--- src/rtl/axis_packet_arbiter.sv ---
// Packet-granular round-robin arbiter sharing one AXI4-Stream output among NUM_S sources.
// Only the grant decision is registered; the payload path is a combinational mux.
module axis_packet_arbiter #(
    parameter int unsigned NUM_S                = 4,
    parameter int unsigned DATA_BYTES           = 4,
    parameter int unsigned TID_WIDTH            = 1,
    parameter int unsigned TDEST_WIDTH          = 1,
    parameter int unsigned TUSER_WIDTH_PER_BYTE = 1
) (
    input  logic                                                aclk,
    input  logic                                                aresetn,
    input  logic [NUM_S-1:0]                                    s_enable,
    input  logic [NUM_S-1:0]                                    s_axis_tvalid,
    output logic [NUM_S-1:0]                                    s_axis_tready,
    input  logic [NUM_S*DATA_BYTES*8-1:0]                       s_axis_tdata,
    input  logic [NUM_S*DATA_BYTES-1:0]                         s_axis_tstrb,
    input  logic [NUM_S*DATA_BYTES-1:0]                         s_axis_tkeep,
    input  logic [NUM_S-1:0]                                    s_axis_tlast,
    input  logic [NUM_S*TID_WIDTH-1:0]                          s_axis_tid,
    input  logic [NUM_S*TDEST_WIDTH-1:0]                        s_axis_tdest,
    input  logic [NUM_S*DATA_BYTES*TUSER_WIDTH_PER_BYTE-1:0]    s_axis_tuser,
    output logic                                                m_axis_tvalid,
    input  logic                                                m_axis_tready,
    output logic [DATA_BYTES*8-1:0]                             m_axis_tdata,
    output logic [DATA_BYTES-1:0]                               m_axis_tstrb,
    output logic [DATA_BYTES-1:0]                               m_axis_tkeep,
    output logic                                                m_axis_tlast,
    output logic [TID_WIDTH-1:0]                                m_axis_tid,
    output logic [TDEST_WIDTH-1:0]                              m_axis_tdest,
    output logic [DATA_BYTES*TUSER_WIDTH_PER_BYTE-1:0]          m_axis_tuser,
    output logic [$clog2(NUM_S)-1:0]                            grant_idx,
    output logic                                                grant_active,
    output logic                                                pkt_done
);

    localparam int unsigned DW = DATA_BYTES * 8;
    localparam int unsigned SW = DATA_BYTES;
    localparam int unsigned UW = DATA_BYTES * TUSER_WIDTH_PER_BYTE;
    localparam int unsigned GW = $clog2(NUM_S);

    typedef enum logic {
        IDLE,
        BUSY
    } state_t;

    state_t          state_q, state_d;
    logic [GW-1:0]   grant_q, grant_d;
    logic [GW-1:0]   last_q, last_d;
    logic            done_q, done_d;

    logic [NUM_S-1:0] req;
    logic [GW-1:0]    winner;
    logic             win_found;
    int unsigned      cand;

    logic             sel_tvalid;
    logic             sel_tlast;
    logic [DW-1:0]    sel_tdata;
    logic [SW-1:0]    sel_tstrb;
    logic [SW-1:0]    sel_tkeep;
    logic [TID_WIDTH-1:0]   sel_tid;
    logic [TDEST_WIDTH-1:0] sel_tdest;
    logic [UW-1:0]    sel_tuser;
    logic             busy;

    assign req  = s_axis_tvalid & s_enable;
    assign busy = (state_q == BUSY);

    // Rotating search starting just after the previous owner gives round-robin order.
    always_comb begin
        winner    = '0;
        win_found = 1'b0;
        cand      = 0;
        for (int unsigned k = 1; k <= NUM_S; k++) begin
            cand = (32'(last_q) + k) % NUM_S;
            if (!win_found && req[cand]) begin
                winner    = GW'(cand);
                win_found = 1'b1;
            end
        end
    end

    always_comb begin
        sel_tvalid = 1'b0;
        sel_tlast  = 1'b0;
        sel_tdata  = '0;
        sel_tstrb  = '0;
        sel_tkeep  = '0;
        sel_tid    = '0;
        sel_tdest  = '0;
        sel_tuser  = '0;
        for (int unsigned i = 0; i < NUM_S; i++) begin
            if (grant_q == GW'(i)) begin
                sel_tvalid = s_axis_tvalid[i];
                sel_tlast  = s_axis_tlast[i];
                sel_tdata  = s_axis_tdata[i*DW +: DW];
                sel_tstrb  = s_axis_tstrb[i*SW +: SW];
                sel_tkeep  = s_axis_tkeep[i*SW +: SW];
                sel_tid    = s_axis_tid[i*TID_WIDTH +: TID_WIDTH];
                sel_tdest  = s_axis_tdest[i*TDEST_WIDTH +: TDEST_WIDTH];
                sel_tuser  = s_axis_tuser[i*UW +: UW];
            end
        end
    end

    always_comb begin
        s_axis_tready = '0;
        for (int unsigned i = 0; i < NUM_S; i++) begin
            s_axis_tready[i] = busy && (grant_q == GW'(i)) && m_axis_tready;
        end
    end

    assign m_axis_tvalid = busy & sel_tvalid;
    assign m_axis_tlast  = busy & sel_tlast;
    assign m_axis_tdata  = sel_tdata;
    assign m_axis_tstrb  = sel_tstrb;
    assign m_axis_tkeep  = sel_tkeep;
    assign m_axis_tid    = sel_tid;
    assign m_axis_tdest  = sel_tdest;
    assign m_axis_tuser  = sel_tuser;

    assign grant_idx    = grant_q;
    assign grant_active = busy;
    assign pkt_done     = done_q;

    always_comb begin
        state_d = state_q;
        grant_d = grant_q;
        last_d  = last_q;
        done_d  = 1'b0;
        case (state_q)
            IDLE: begin
                if (win_found) begin
                    grant_d = winner;
                    state_d = BUSY;
                end
            end
            BUSY: begin
                if (sel_tvalid && m_axis_tready && sel_tlast) begin
                    last_d  = grant_q;
                    done_d  = 1'b1;
                    state_d = IDLE;
                end
            end
            default: state_d = IDLE;
        endcase
    end

    always_ff @(posedge aclk or negedge aresetn) begin
        if (!aresetn) begin
            state_q <= IDLE;
            grant_q <= '0;
            last_q  <= GW'(NUM_S - 1);
            done_q  <= 1'b0;
        end else begin
            state_q <= state_d;
            grant_q <= grant_d;
            last_q  <= last_d;
            done_q  <= done_d;
        end
    end

endmodule

--- config.mk ---
export PLATFORM = asap7
export DESIGN_NAME = axis_packet_arbiter
export DESIGN_NICKNAME = d
export VERILOG_FILES = /design/src/rtl/axis_packet_arbiter.sv
export SDC_FILE = /design/constraint.sdc
export NUM_CORES = 1
export LEC_CHECK = 0
export BUFFER_PORTS_ARGS = -buffer_cell BUFx4_ASAP7_75t_R
export CAP_MARGIN = 10
export CORE_ASPECT_RATIO = 0.8
export CORE_UTILIZATION = 41
export CORNER = BC
export CTS_BUF_LIST = BUFx4_ASAP7_75t_R BUFx8_ASAP7_75t_R
export DETAILED_ROUTE_END_ITERATION = 16
export MAX_ROUTING_LAYER = M5
export PLACE_DENSITY = 0.85
export SYNTH_ARGS = -nofsm -noshare
export SYNTH_HDL_FRONTEND = slang
export SYNTH_SLANG_ARGS = --single-unit
export TNS_END_PERCENT = 20
--- constraint.sdc ---
# times in ps, capacitances in fF
create_clock -name aclk -period 230 [get_ports aclk]
set_clock_uncertainty 20 [all_clocks]
set_input_delay 23 -clock aclk [delete_from_list [all_inputs] [get_ports aclk]]
set_output_delay 23 -clock aclk [all_outputs]
set_load 2 [all_outputs]
# Word-level counts from Yosys, hierarchy flattened

Index checks and enable logic that the tools add are counted.
W data, S select, Z words.

Register bits after elaboration: 6
Input port bits: 199
Output and inout bits: 56
Logic and storage cells: 91

Add/subtract/negate cells: 4
$lt $le $gt $ge: 4
Equality and inequality tests: 3
Multiplexer cells: 53
Bitwise operators: 4
Reduce and logical (&&, ||, !) cells: 19

Operators by type and width:

| cell                  | number |
|---|---|
| $mux W32              | 4 |
| $mux W4               | 12 |
| $mux W1               | 28 |
| $logic_and A1 B1 Y1   | 13 |
| $lt A2 B3 Y1 const B  | 4 |
| $bmux W1 S2           | 4 |
| $mux W2               | 4 |
| $add A2 B1 Y2 const B | 2 |
| $add A2 B2 Y2 const B | 2 |
| $and A4 B4 Y4         | 1 |
| $eq A2 B2 Y1 const B  | 2 |
| $reduce_and A2 Y1     | 2 |
| $logic_not A1 Y1      | 3 |
| $and A1 B1 Y1         | 2 |
| $eq A2 B1 Y1 const B  | 1 |
| $logic_not A2 Y1      | 1 |
| $pmux W1 S2           | 1 |
| $not A1 Y1            | 1 |

# Depth between registers and ports, before layout

Gate-level depths: netlist of run 1.

Depth after elaboration: 15
Gate-level depth with buffers: 7
Mapped depth without buffers: 5

# Worst setup path before layout of run 1

Ideal clock, no wire load.

Path kind: reg-to-output
Start: register grant_q[1] (netlist: grant_idx[1])
End: output port m_axis_tdata[23]
Data arrival time: 164.6 ps
Required time: 187.0 ps
Path slack: 22.4 ps
Stages on the path, launching flop included: 8
Buffers on the path: 4
Cells stage by stage: DFFASRHQNx1 -> BUFx6f -> BUFx6f -> BUFx2 -> BUFx2 -> AND2x2 -> AO21x1 -> OA21x2

Cells in the longest elaborated chain, start to end: 5
Elaborated cells on any way between the ends: 8
Classes of those cells: eq/ne: 3; mux: 4; reduce/logical: 1

RTL lines:

| item                   | RTL line | RTL |
|---|---|---|
| start, declared        | 47       | `logic [GW-1:0] grant_q, grant_d;` |
| start signal, assigned | 157      | `grant_q <= grant_d;` |
| $logic_not A2 Y1       | 93       | `if (grant_q == GW'(i)) begin` |
| $mux W32 (3 in a row)  | 93       |  |
| $mux W32 (*)           | 93       |  |
| end, declared          | 24       | `output logic [DATA_BYTES*8-1:0] m_axis_tdata,` |

Every way passes the cells marked *; elsewhere a longest branch is shown, timed or not.

# Worst setup path in the final report of run 1

Start: register grant_q[1] (netlist: grant_idx[1])
End: output port m_axis_tkeep[1]

Cells in the longest elaborated chain, start to end: 5
Elaborated cells on any way between the ends: 8
Classes of those cells: eq/ne: 3; mux: 4; reduce/logical: 1

RTL lines:

| item                 | RTL line | RTL |
|---|---|---|
| $logic_not A2 Y1     | 93       |  |
| $mux W4 (3 in a row) | 93       |  |
| $mux W4 (*)          | 93       |  |
| end, declared        | 26       | `output logic [DATA_BYTES-1:0] m_axis_tkeep,` |

Marked as above.

==> results.sh, run 1 <==
export IMPL_status="finished with violations"
export IMPL_violations="setup timing"
export IMPL_synth_largest_area_cell="AND2x2"
export IMPL_mostFrequentLayoutCells="BUFx4, AO21x1, AND2x2, OA21x2, OR2x2"
export IMPL_reg2reg_to="last_q[0]"
export IMPL_dpl_cell_count=686
export IMPL_synth_seq_area_share=0.0637
export IMPL_finalCriticalPeriod_ps=249
export IMPL_die_area_um2=129
export IMPL_netlist_instances=385
export IMPL_dr_wl_m4_um=261
export IMPL_grt_max_degree=38
export IMPL_r2r_cells=6
export IMPL_clk_path_buf_depth=2
export IMPL_powerDensity_mw_per_mm2=34000
export IMPL_clock_sinks=6
export IMPL_place_congestion=0.637
export IMPL_clockRootBuffer="BUFx4"
export IMPL_synth_area_leaders="AND2x2, AO21x1, OA21x2"
export IMPL_place_area_um2=62.5
export IMPL_cp_endpoint="m_axis_tkeep[1]"
export IMPL_worstSetupStartpoint="grant_idx[1]"
export IMPL_syn_to_final_growth_pct=79.5
export IMPL_num_rows=30
export IMPL_drive_gt1_frac=0.761
export IMPL_fin_tns_setup_ps=-577
export IMPL_floorplan_initialDensity=0.425
export IMPL_hold_viol=0
export IMPL_grt_pass1_wl_um=2170
export IMPL_setup_viol=46
export IMPL_rsz0062_at_grt="true"
export IMPL_final_common_cell="BUFx4"
export IMPL_ys_types=21
export IMPL_grt_remaining_overflow=0
export IMPL_power_leakage_uw=0.0478
export IMPL_drt_pass1_iter_count=4
export IMPL_grt_pass1_vias=4410
export IMPL_post_route_period_util=1.08
export IMPL_nNetsFinal=834
export IMPL_io_buffer_count=254
export IMPL_ant_nets=0
export IMPL_fp_coreArea_um2=84.0
export IMPL_clock_fmax_mhz=4010
export IMPL_required_ps=187
export IMPL_synth_avg_cell_area_um2=0.0927
export IMPL_htree_levels=1
export IMPL_peakVddDrop_mv=12.3
export IMPL_antennaDiodeCount=0
export IMPL_route_m3_wl_um=600
export IMPL_maxSlewHeadroom=0.791
export IMPL_hpwl_um=1220
export IMPL_final_cells=693
export IMPL_r2r_start="grant_idx[1]"
export IMPL_start_kind="flip-flop"
export IMPL_final_max_slew_viol_count=0
export IMPL_hold_class="input pin to asynchronous set/reset pin"
export IMPL_path_max_fanout=30
export IMPL_r2r_slack_ps=21
export IMPL_cts_buffers=3
export IMPL_track_usage=0.169
export IMPL_cts_setup_buffers=0
export IMPL_drt_m2_wl_um=432
export IMPL_yosysTopAreaCellShare=0.243
export IMPL_syn_area_um2=35.7
export IMPL_drv_cap=0
export IMPL_cts_tree="done"
export IMPL_drt_total_wl_um=1430
export IMPL_top_layer_used="M5"
export IMPL_ys_warn_count=1
export IMPL_crit_type="flip-flop to output pin"
export IMPL_vias=4516
export IMPL_clk_pin_slew_ps=8
export IMPL_die_w_um=12.4
export IMPL_cp_arrival_ps=206
export IMPL_wl_per_cell_um=2.07
export IMPL_tightest_slew_ps=67.0
export IMPL_fp_dieH_um=10.3
export IMPL_drc=0
export IMPL_via_per_inst=6.52
export IMPL_clk_latency_ps=33
export IMPL_layout_setup_ws_ps=-19.3
export IMPL_pin_count=255
export IMPL_ys_seq_elements=6
export IMPL_post_route_cell_area_um2=64.1
export IMPL_crit_path_end_kind="output pin"
export IMPL_drt_iter0_markers=60
==> flip-flops by register name, indices dropped and copies added (netlist names) <==
name / count
grant_active: 1
last_q: 2
pkt_done: 1
grant_idx: 2
==> worst min path at each step <==
stage                       start      endpoint  depth (start not counted)
after global placement    aresetn  grant_active                          1
after floorplan           aresetn     last_q[0]                          0
after detailed placement  aresetn  grant_active                          1
after global routing      aresetn  grant_active                          4
final                     aresetn  grant_active                          4
after CTS                 aresetn  grant_active                          4
==> cell usage after synthesis (all sizes together) <==
cell type,n
AND2,99
AND3,6
AO21,99
AO221,1
AOI22,3
BUF,33
DFFASRHQN,6
INV,14
NAND2,10
OA21,52
OA211,4
OAI21,1
OR2,48
OR3,4
OR4,3
OR5,1
TIEHI,1
==> what timing repair did <==
item / CTS / global route
pin swaps: 0 / 2
hold buffers: 3 / 0
setup endpoints to repair: 47 / 49
gates cloned: 1 / 0
endpoints found under the hold margin: 6 / 0
gates resized for setup: 16 / 6
==> area by class of cell <==
type                            count  area [µm²]
Multi-Input combinational cell    331        30.3
Timing Repair Buffer              273        28.5
Fill cell                         490        19.9
Sequential cell                     6        2.27
Tap cell                           60        1.75
Inverter                           14       0.685
Clock buffer                        3       0.306
Tie cell                            6       0.262
==> kinds of logic after synthesis <==
kind of cell	synth area share
other	0.00122
DFF	0.0637
AOI/OAI and AO/OA	0.424
buffers and inverters	0.0902
and+or+nand+nor	0.421
==> power by group <==
part           switching (µW)  total, µW  internal [µW]
Combinational             788       2040           1250
Clock                    13.4       44.3           30.9
Sequential               25.2       93.0           67.8
Total                     826       2180           1350
==> per-stage QoR <==
stage,hold slack (ps),power [µW],worst slack [ps],utilization
floorplan,-22.8,1460,22.4,-
global placement,5.12,2060,20.5,0.745
detailed placement,5.63,2070,19.5,0.745
CTS,5.40,2170,-13.0,0.760
global route,6.00,2250,-18.7,0.763
finish,6.22,2180,-19.3,0.763
==> worst max-delay path: stages (launching register included) <==
cell	delay, ps
DFFASRHQNx1	44
BUFx6f	21
BUFx12f	17
AND2x2	20
AO21x1	15
OR2x2	16
OA21x2	12
BUFx4	19
==> layer usage <==
metal	vias to the layer above	global-route usage
M1	1785	-
M2	2172	0.260
M3	404	0.249
M4	155	0.0678
M5	0	0.0623
M6	0	-
M7	-	-
(Power assumes the default switching activity.)
==> run 2: changes to the inputs <==
--- a/config.mk
+++ b/config.mk
@@ -13,7 +13,7 @@
 export CTS_BUF_LIST = BUFx4_ASAP7_75t_R BUFx8_ASAP7_75t_R
 export DETAILED_ROUTE_END_ITERATION = 16
 export MAX_ROUTING_LAYER = M5
-export PLACE_DENSITY = 0.85
+export PLACE_DENSITY = 0.84
 export SYNTH_ARGS = -nofsm -noshare
 export SYNTH_HDL_FRONTEND = slang
 export SYNTH_SLANG_ARGS = --single-unit
==> results.sh, run 2 (synthesis results as in run 1) <==
export IMPL_track_usage=0.176
export IMPL_peakVddDrop_mv=13.4
export IMPL_hold_class="input pin to asynchronous set/reset pin"
export IMPL_io_buffer_count=254
export IMPL_power_leakage_uw=0.0490
export IMPL_grt_pass1_wl_um=2260
export IMPL_floorplan_initialDensity=0.425
export IMPL_critPathMaxStageDelay_ps=45
export IMPL_cp_arrival_ps=199
export IMPL_finalCriticalPeriod_ps=242
export IMPL_cts_tree="done"
export IMPL_fin_tns_setup_ps=-474
export IMPL_fp_coreArea_um2=84.0
export IMPL_nNetsFinal=839
export IMPL_crit_path_end_kind="output pin"
export IMPL_whs_ps=5.07
export IMPL_via_per_inst=6.53
export IMPL_final_common_cell="BUFx4"
export IMPL_clk_pin_slew_ps=8
export IMPL_htree_levels=1
export IMPL_tightest_slew_ps=65.5
export IMPL_drive_gt1_frac=0.763
export IMPL_path_cells="BUFx6f -> BUFx12f -> AND2x2 -> AO21x1 -> OR2x2 -> OA21x2 -> BUFx4"
export IMPL_drc=0
export IMPL_hold_viol=0
export IMPL_fp_dieH_um=10.3
export IMPL_place_area_um2=62.5
export IMPL_num_rows=30
export IMPL_cts_buffers=3
export IMPL_maxSlewHeadroom=0.795
export IMPL_place_congestion=0.648
export IMPL_post_route_cell_area_um2=65.4
export IMPL_crit_type="flip-flop to output pin"
export IMPL_violations="setup timing"
export IMPL_grt_max_degree=35
export IMPL_cp_num_buf_inv=3
export IMPL_grt_pass1_vias=4495
export IMPL_grt_remaining_overflow=0
export IMPL_drt_pass1_iter_count=4
export IMPL_powerDensity_mw_per_mm2=34700
export IMPL_cpMaxStageDelayCell="DFFASRHQNx1"
export IMPL_clk_latency_ps=33
export IMPL_grt_busiest_layer="M2"
export IMPL_pin_count=255
export IMPL_drv_cap=0
export IMPL_setup_viol=48
export IMPL_clock_fmax_mhz=4120
export IMPL_die_area_um2=129
export IMPL_wl_per_cell_um=2.12
export IMPL_cpLargestDelayFamily="buffers and inverters"
export IMPL_m3_usage=0.244
export IMPL_drt_total_wl_um=1480
export IMPL_clockRootBuffer="BUFx4"
export IMPL_path_max_fanout=13
export IMPL_drt_iter0_markers=67
export IMPL_hpwl_um=1200
export IMPL_status="finished with violations"
export IMPL_utilization=0.778
export IMPL_vias=4556
export IMPL_post_route_period_util=1.05
export IMPL_antennaDiodeCount=0
export IMPL_rsz0062_at_grt="true"
export IMPL_layout_setup_ws_ps=-12.5
export IMPL_die_w_um=12.4
export IMPL_required_ps=187
export IMPL_start_kind="flip-flop"
export IMPL_clock_sinks=6
export IMPL_use_m2=0.286
export IMPL_preCtsSetupSlack_ps=11.8
export IMPL_mostFrequentLayoutCells="BUFx4, AO21x1, AND2x2, OA21x2, OR2x2"
export IMPL_grt_m4_usage=0.0694
export IMPL_final_max_slew_viol_count=0
export IMPL_syn_to_final_growth_pct=83.1
export IMPL_ant_nets=0
export IMPL_clk_path_buf_depth=2
run 2: cell types whose count changed in the layout (fill, tap and decap cells not counted):
cell     delta
BUFx2       -1
INVx6       +1
BUFx4f      +4
BUFx4       -4
INVx3       -1
BUFx12f     +4
BUFx3       +2
run 2: area by class of cell:
type	count	area [µm²]
multi-input combinational	331	30.3
tap	60	1.75
inverter	14	0.729
timing repair buffer	278	29.7
fill	497	18.6
clock buffer	3	0.306
sequential	6	2.27
tie	6	0.262
run 2: worst paths after layout:
kind	start	to	slack, ps	cells after the start
setup / recovery	grant_idx[1]	m_axis_tstrb[2]	-12	7
hold / removal	aresetn	pkt_done	5	4
setup reg to reg	grant_idx[1]	last_q[0]	6	7
hold reg to reg	last_q[0]	grant_idx[0]	42	2
max in group asynchronous	aresetn	last_q[1]	166	4
min in group aclk	m_axis_tready	pkt_done	17	4
run 2: stage by stage:
step | power, µW | cells
finish | 2270 | 698
global route | 2350 | 698
CTS | 2230 | 696
detailed placement | 2070 | 684
global placement | 2060 | 684
floorplan | 1460 | 390
run 2: metal layers:
layer | up-vias | share of wire | wire length, µm
M6 | 0 | 0 | 0
M7 | - | 0 | 0
M4 | 146 | 0.18 | 266
M2 | 2205 | 0.32 | 475
M5 | 0 | 0.097 | 143
M3 | 410 | 0.40 | 593
M1 | 1795 | - | -
run 2: where the power goes:
group | internal [µW] | total [µW] | switching, µW
logic | 1320 | 2130 | 816
registers | 67.8 | 92.4 | 24.6
clock network | 30.9 | 44.3 | 13.4
run 2: worst reg2reg max path, delay by kind of cell (launching register included):
family                 cells  stage delay [ps]
buffers and inverters      3               50
AOI/OAI and AO/OA          2               43
and+or+nand+nor            2               54
DFF                        1               44
run 2: timing repair:
| item | in CTS | in global routing |
|---|---|---|
| hold buffers | 3 | 0 |
| gates resized for setup | 22 | 16 |
| setup buffers | 2 | 0 |
| setup endpoints to repair | 48 | 48 |
| gates cloned | 4 | 2 |
| endpoints found under the hold margin | 6 | 0 |
| pin swaps | 0 | 4 |
==> run 3: changes to the inputs <==
--- a/config.mk
+++ b/config.mk
@@ -12,6 +12,7 @@
 export CORNER = BC
 export CTS_BUF_LIST = BUFx4_ASAP7_75t_R BUFx8_ASAP7_75t_R
 export DETAILED_ROUTE_END_ITERATION = 16
+export GPL_TIMING_DRIVEN = 0
 export MAX_ROUTING_LAYER = M5
 export PLACE_DENSITY = 0.84
 export SYNTH_ARGS = -nofsm -noshare
==> results.sh, run 3 (synthesis results as in run 1) <==
export IMPL_clockRootBuffer="BUFx4"
export IMPL_preCtsSetupSlack_ps=-7.84
export IMPL_fp_coreArea_um2=84.0
export IMPL_htree_levels=1
export IMPL_finalCriticalPeriod_ps=249
export IMPL_power_leakage_uw=0.0546
export IMPL_fillCellCount=435
export IMPL_maxSlewHeadroom=0.866
export IMPL_cpLargestDelayFamily="buffers and inverters"
export IMPL_hold_class="input pin to asynchronous set/reset pin"
export IMPL_cts_buffers=3
export IMPL_p_comb_frac=0.951
export IMPL_tightest_slew_ps=42.9
export IMPL_floorplan_initialDensity=0.425
export IMPL_p_seq_frac=0.033
export IMPL_final_common_cell="BUFx4"
export IMPL_route_m3_wl_um=671
export IMPL_nNetsFinal=862
export IMPL_p_sw_frac=0.363
export IMPL_clk_pin_slew_ps=8
export IMPL_setup_viol=48
export IMPL_wl_per_cell_um=2.22
export IMPL_regArea_um2=2.27
export IMPL_drive_gt1_frac=0.772
export IMPL_final_max_slew_viol_count=0
export IMPL_drt_pass1_iter_count=4
export IMPL_critPathMaxStageDelay_ps=42
export IMPL_drv_cap=0
export IMPL_grt_max_degree=11
export IMPL_io_buffer_count=254
export IMPL_layout_setup_ws_ps=-18.5
export IMPL_path_max_fanout=8
export IMPL_antennaDiodeCount=0
export IMPL_drt_total_wl_um=1600
export IMPL_clkPwrFrac=0.017
export IMPL_cpMaxStageDelayCell="DFFASRHQNx1"
export IMPL_status="finished with violations"
export IMPL_fp_dieH_um=10.3
export IMPL_cp_arrival_ps=206
export IMPL_p_int_uw=1690
export IMPL_num_rows=30
export IMPL_place_congestion=0.631
export IMPL_pin_count=255
export IMPL_via_per_inst=6.49
export IMPL_post_route_cell_area_um2=70.7
export IMPL_hpwl_um=1300
export IMPL_drc=0
export IMPL_place_area_um2=63.6
export IMPL_clk_path_buf_depth=2
export IMPL_critPathMostFrequentCell="BUFx6f"
export IMPL_required_ps=187
export IMPL_syn_to_final_growth_pct=98.0
export IMPL_crit_type="flip-flop to output pin"
export IMPL_fin_tns_setup_ps=-745
export IMPL_grt_pass1_vias=4619
export IMPL_switching_power_uw=963
export IMPL_powerDensity_mw_per_mm2=37500
export IMPL_grt_pass1_wl_um=2390
export IMPL_crit_path_end_kind="output pin"
export IMPL_track_usage=0.190
export IMPL_drt_iter0_markers=61
export IMPL_clock_fmax_mhz=4020
export IMPL_hold_viol=0
export IMPL_path_cells="BUFx6f -> BUFx12f -> BUFx12f -> BUFx6f -> AND2x2 -> AO21x1 -> OA21x2 -> BUFx6f"
export IMPL_start_kind="flip-flop"
export IMPL_mostFrequentLayoutCells="BUFx4, AO21x1, AND2x2, BUFx6f, OA21x2"
export IMPL_peakVddDrop_mv=15.4
export IMPL_violations="setup timing"
export IMPL_ant_nets=0
export IMPL_clock_sinks=6
export IMPL_cts_tree="done"
export IMPL_clk_latency_ps=33
export IMPL_multi_input_area_um2=31.1
export IMPL_vias=4678
export IMPL_rsz0062_at_grt="true"
export IMPL_drt_m2_wl_um=505
export IMPL_die_w_um=12.4
export IMPL_p_total_uw=2650
export IMPL_grt_remaining_overflow=0
export IMPL_dr_wl_m4_um=279
export IMPL_post_route_period_util=1.08
export IMPL_cp_num_buf_inv=5
export IMPL_die_area_um2=129
[run 3: cell types whose count changed in the layout (fill, tap and decap cells not counted), sizes merged]
cell  change
BUF      +23
[run 3: what timing repair did]
action,CTS,global route
setup endpoints to repair,48,49
endpoints found under the hold margin,6,0
setup buffers,2,0
hold buffers,3,0
resized for setup,160,9
pin swaps,0,1
gates cloned,9,0
[run 3: per-layer routing]
metal / share of wire / up-vias / global-route usage
M7: 0 / - / -
M6: 0 / 0 / -
M5: 0.088 / 0 / 0.0662
M4: 0.17 / 150 / 0.0741
M3: 0.42 / 420 / 0.277
M2: 0.32 / 2267 / 0.299
M1: - / 1841 / -
[run 3: through the flow]
step                utilization  instances  hold slack, ps
floorplan                     -        390           -22.8
global placement          0.757        704            6.28
detailed placement        0.757        704            6.32
CTS                       0.836        721            5.65
global route              0.842        721            6.17
finish                    0.842        721            5.87
[run 3: path summary, 6_finish.rpt]
kind | from | end | slack (ps) | cells past startpoint
worst min register to register | last_q[0] | grant_idx[0] | 42 | 2
worst min-delay path | aresetn | pkt_done | 6 | 4
min in group aclk | m_axis_tready | pkt_done | 14 | 4
worst max register to register | grant_idx[1] | last_q[1] | 11 | 7
worst max-delay path | grant_idx[1] | m_axis_tdata[21] | -19 | 8
max in group asynchronous | aresetn | last_q[1] | 165 | 4
[run 3: area by class of cell]
class | instances | share of cell area
Tie cell | 6 | 0.00371
Buffer | 33 | 0.0645
Inverter | 14 | 0.00949
Timing Repair Buffer | 268 | 0.421
Sequential cell | 6 | 0.0322
Tap cell | 60 | 0.0247
Clock buffer | 3 | 0.00433
Multi-Input combinational cell | 331 | 0.440
[run 3: tightest hold or removal path, delay by kind of cell]
family / cells / cell delay [ps]
buf+inv: 4 / 56
[run 3: power groups by stage]
stage / registers, µW / clock network, µW / logic (µW)
after floorplan: 84.0 / 0 / 1370
after global placement: 86.3 / 0 / 2020
after detailed placement: 87.2 / 0 / 2040
after CTS: 86.3 / 44.2 / 2500
after global routing: 87.3 / 46.2 / 2590
final: 86.4 / 44.3 / 2520
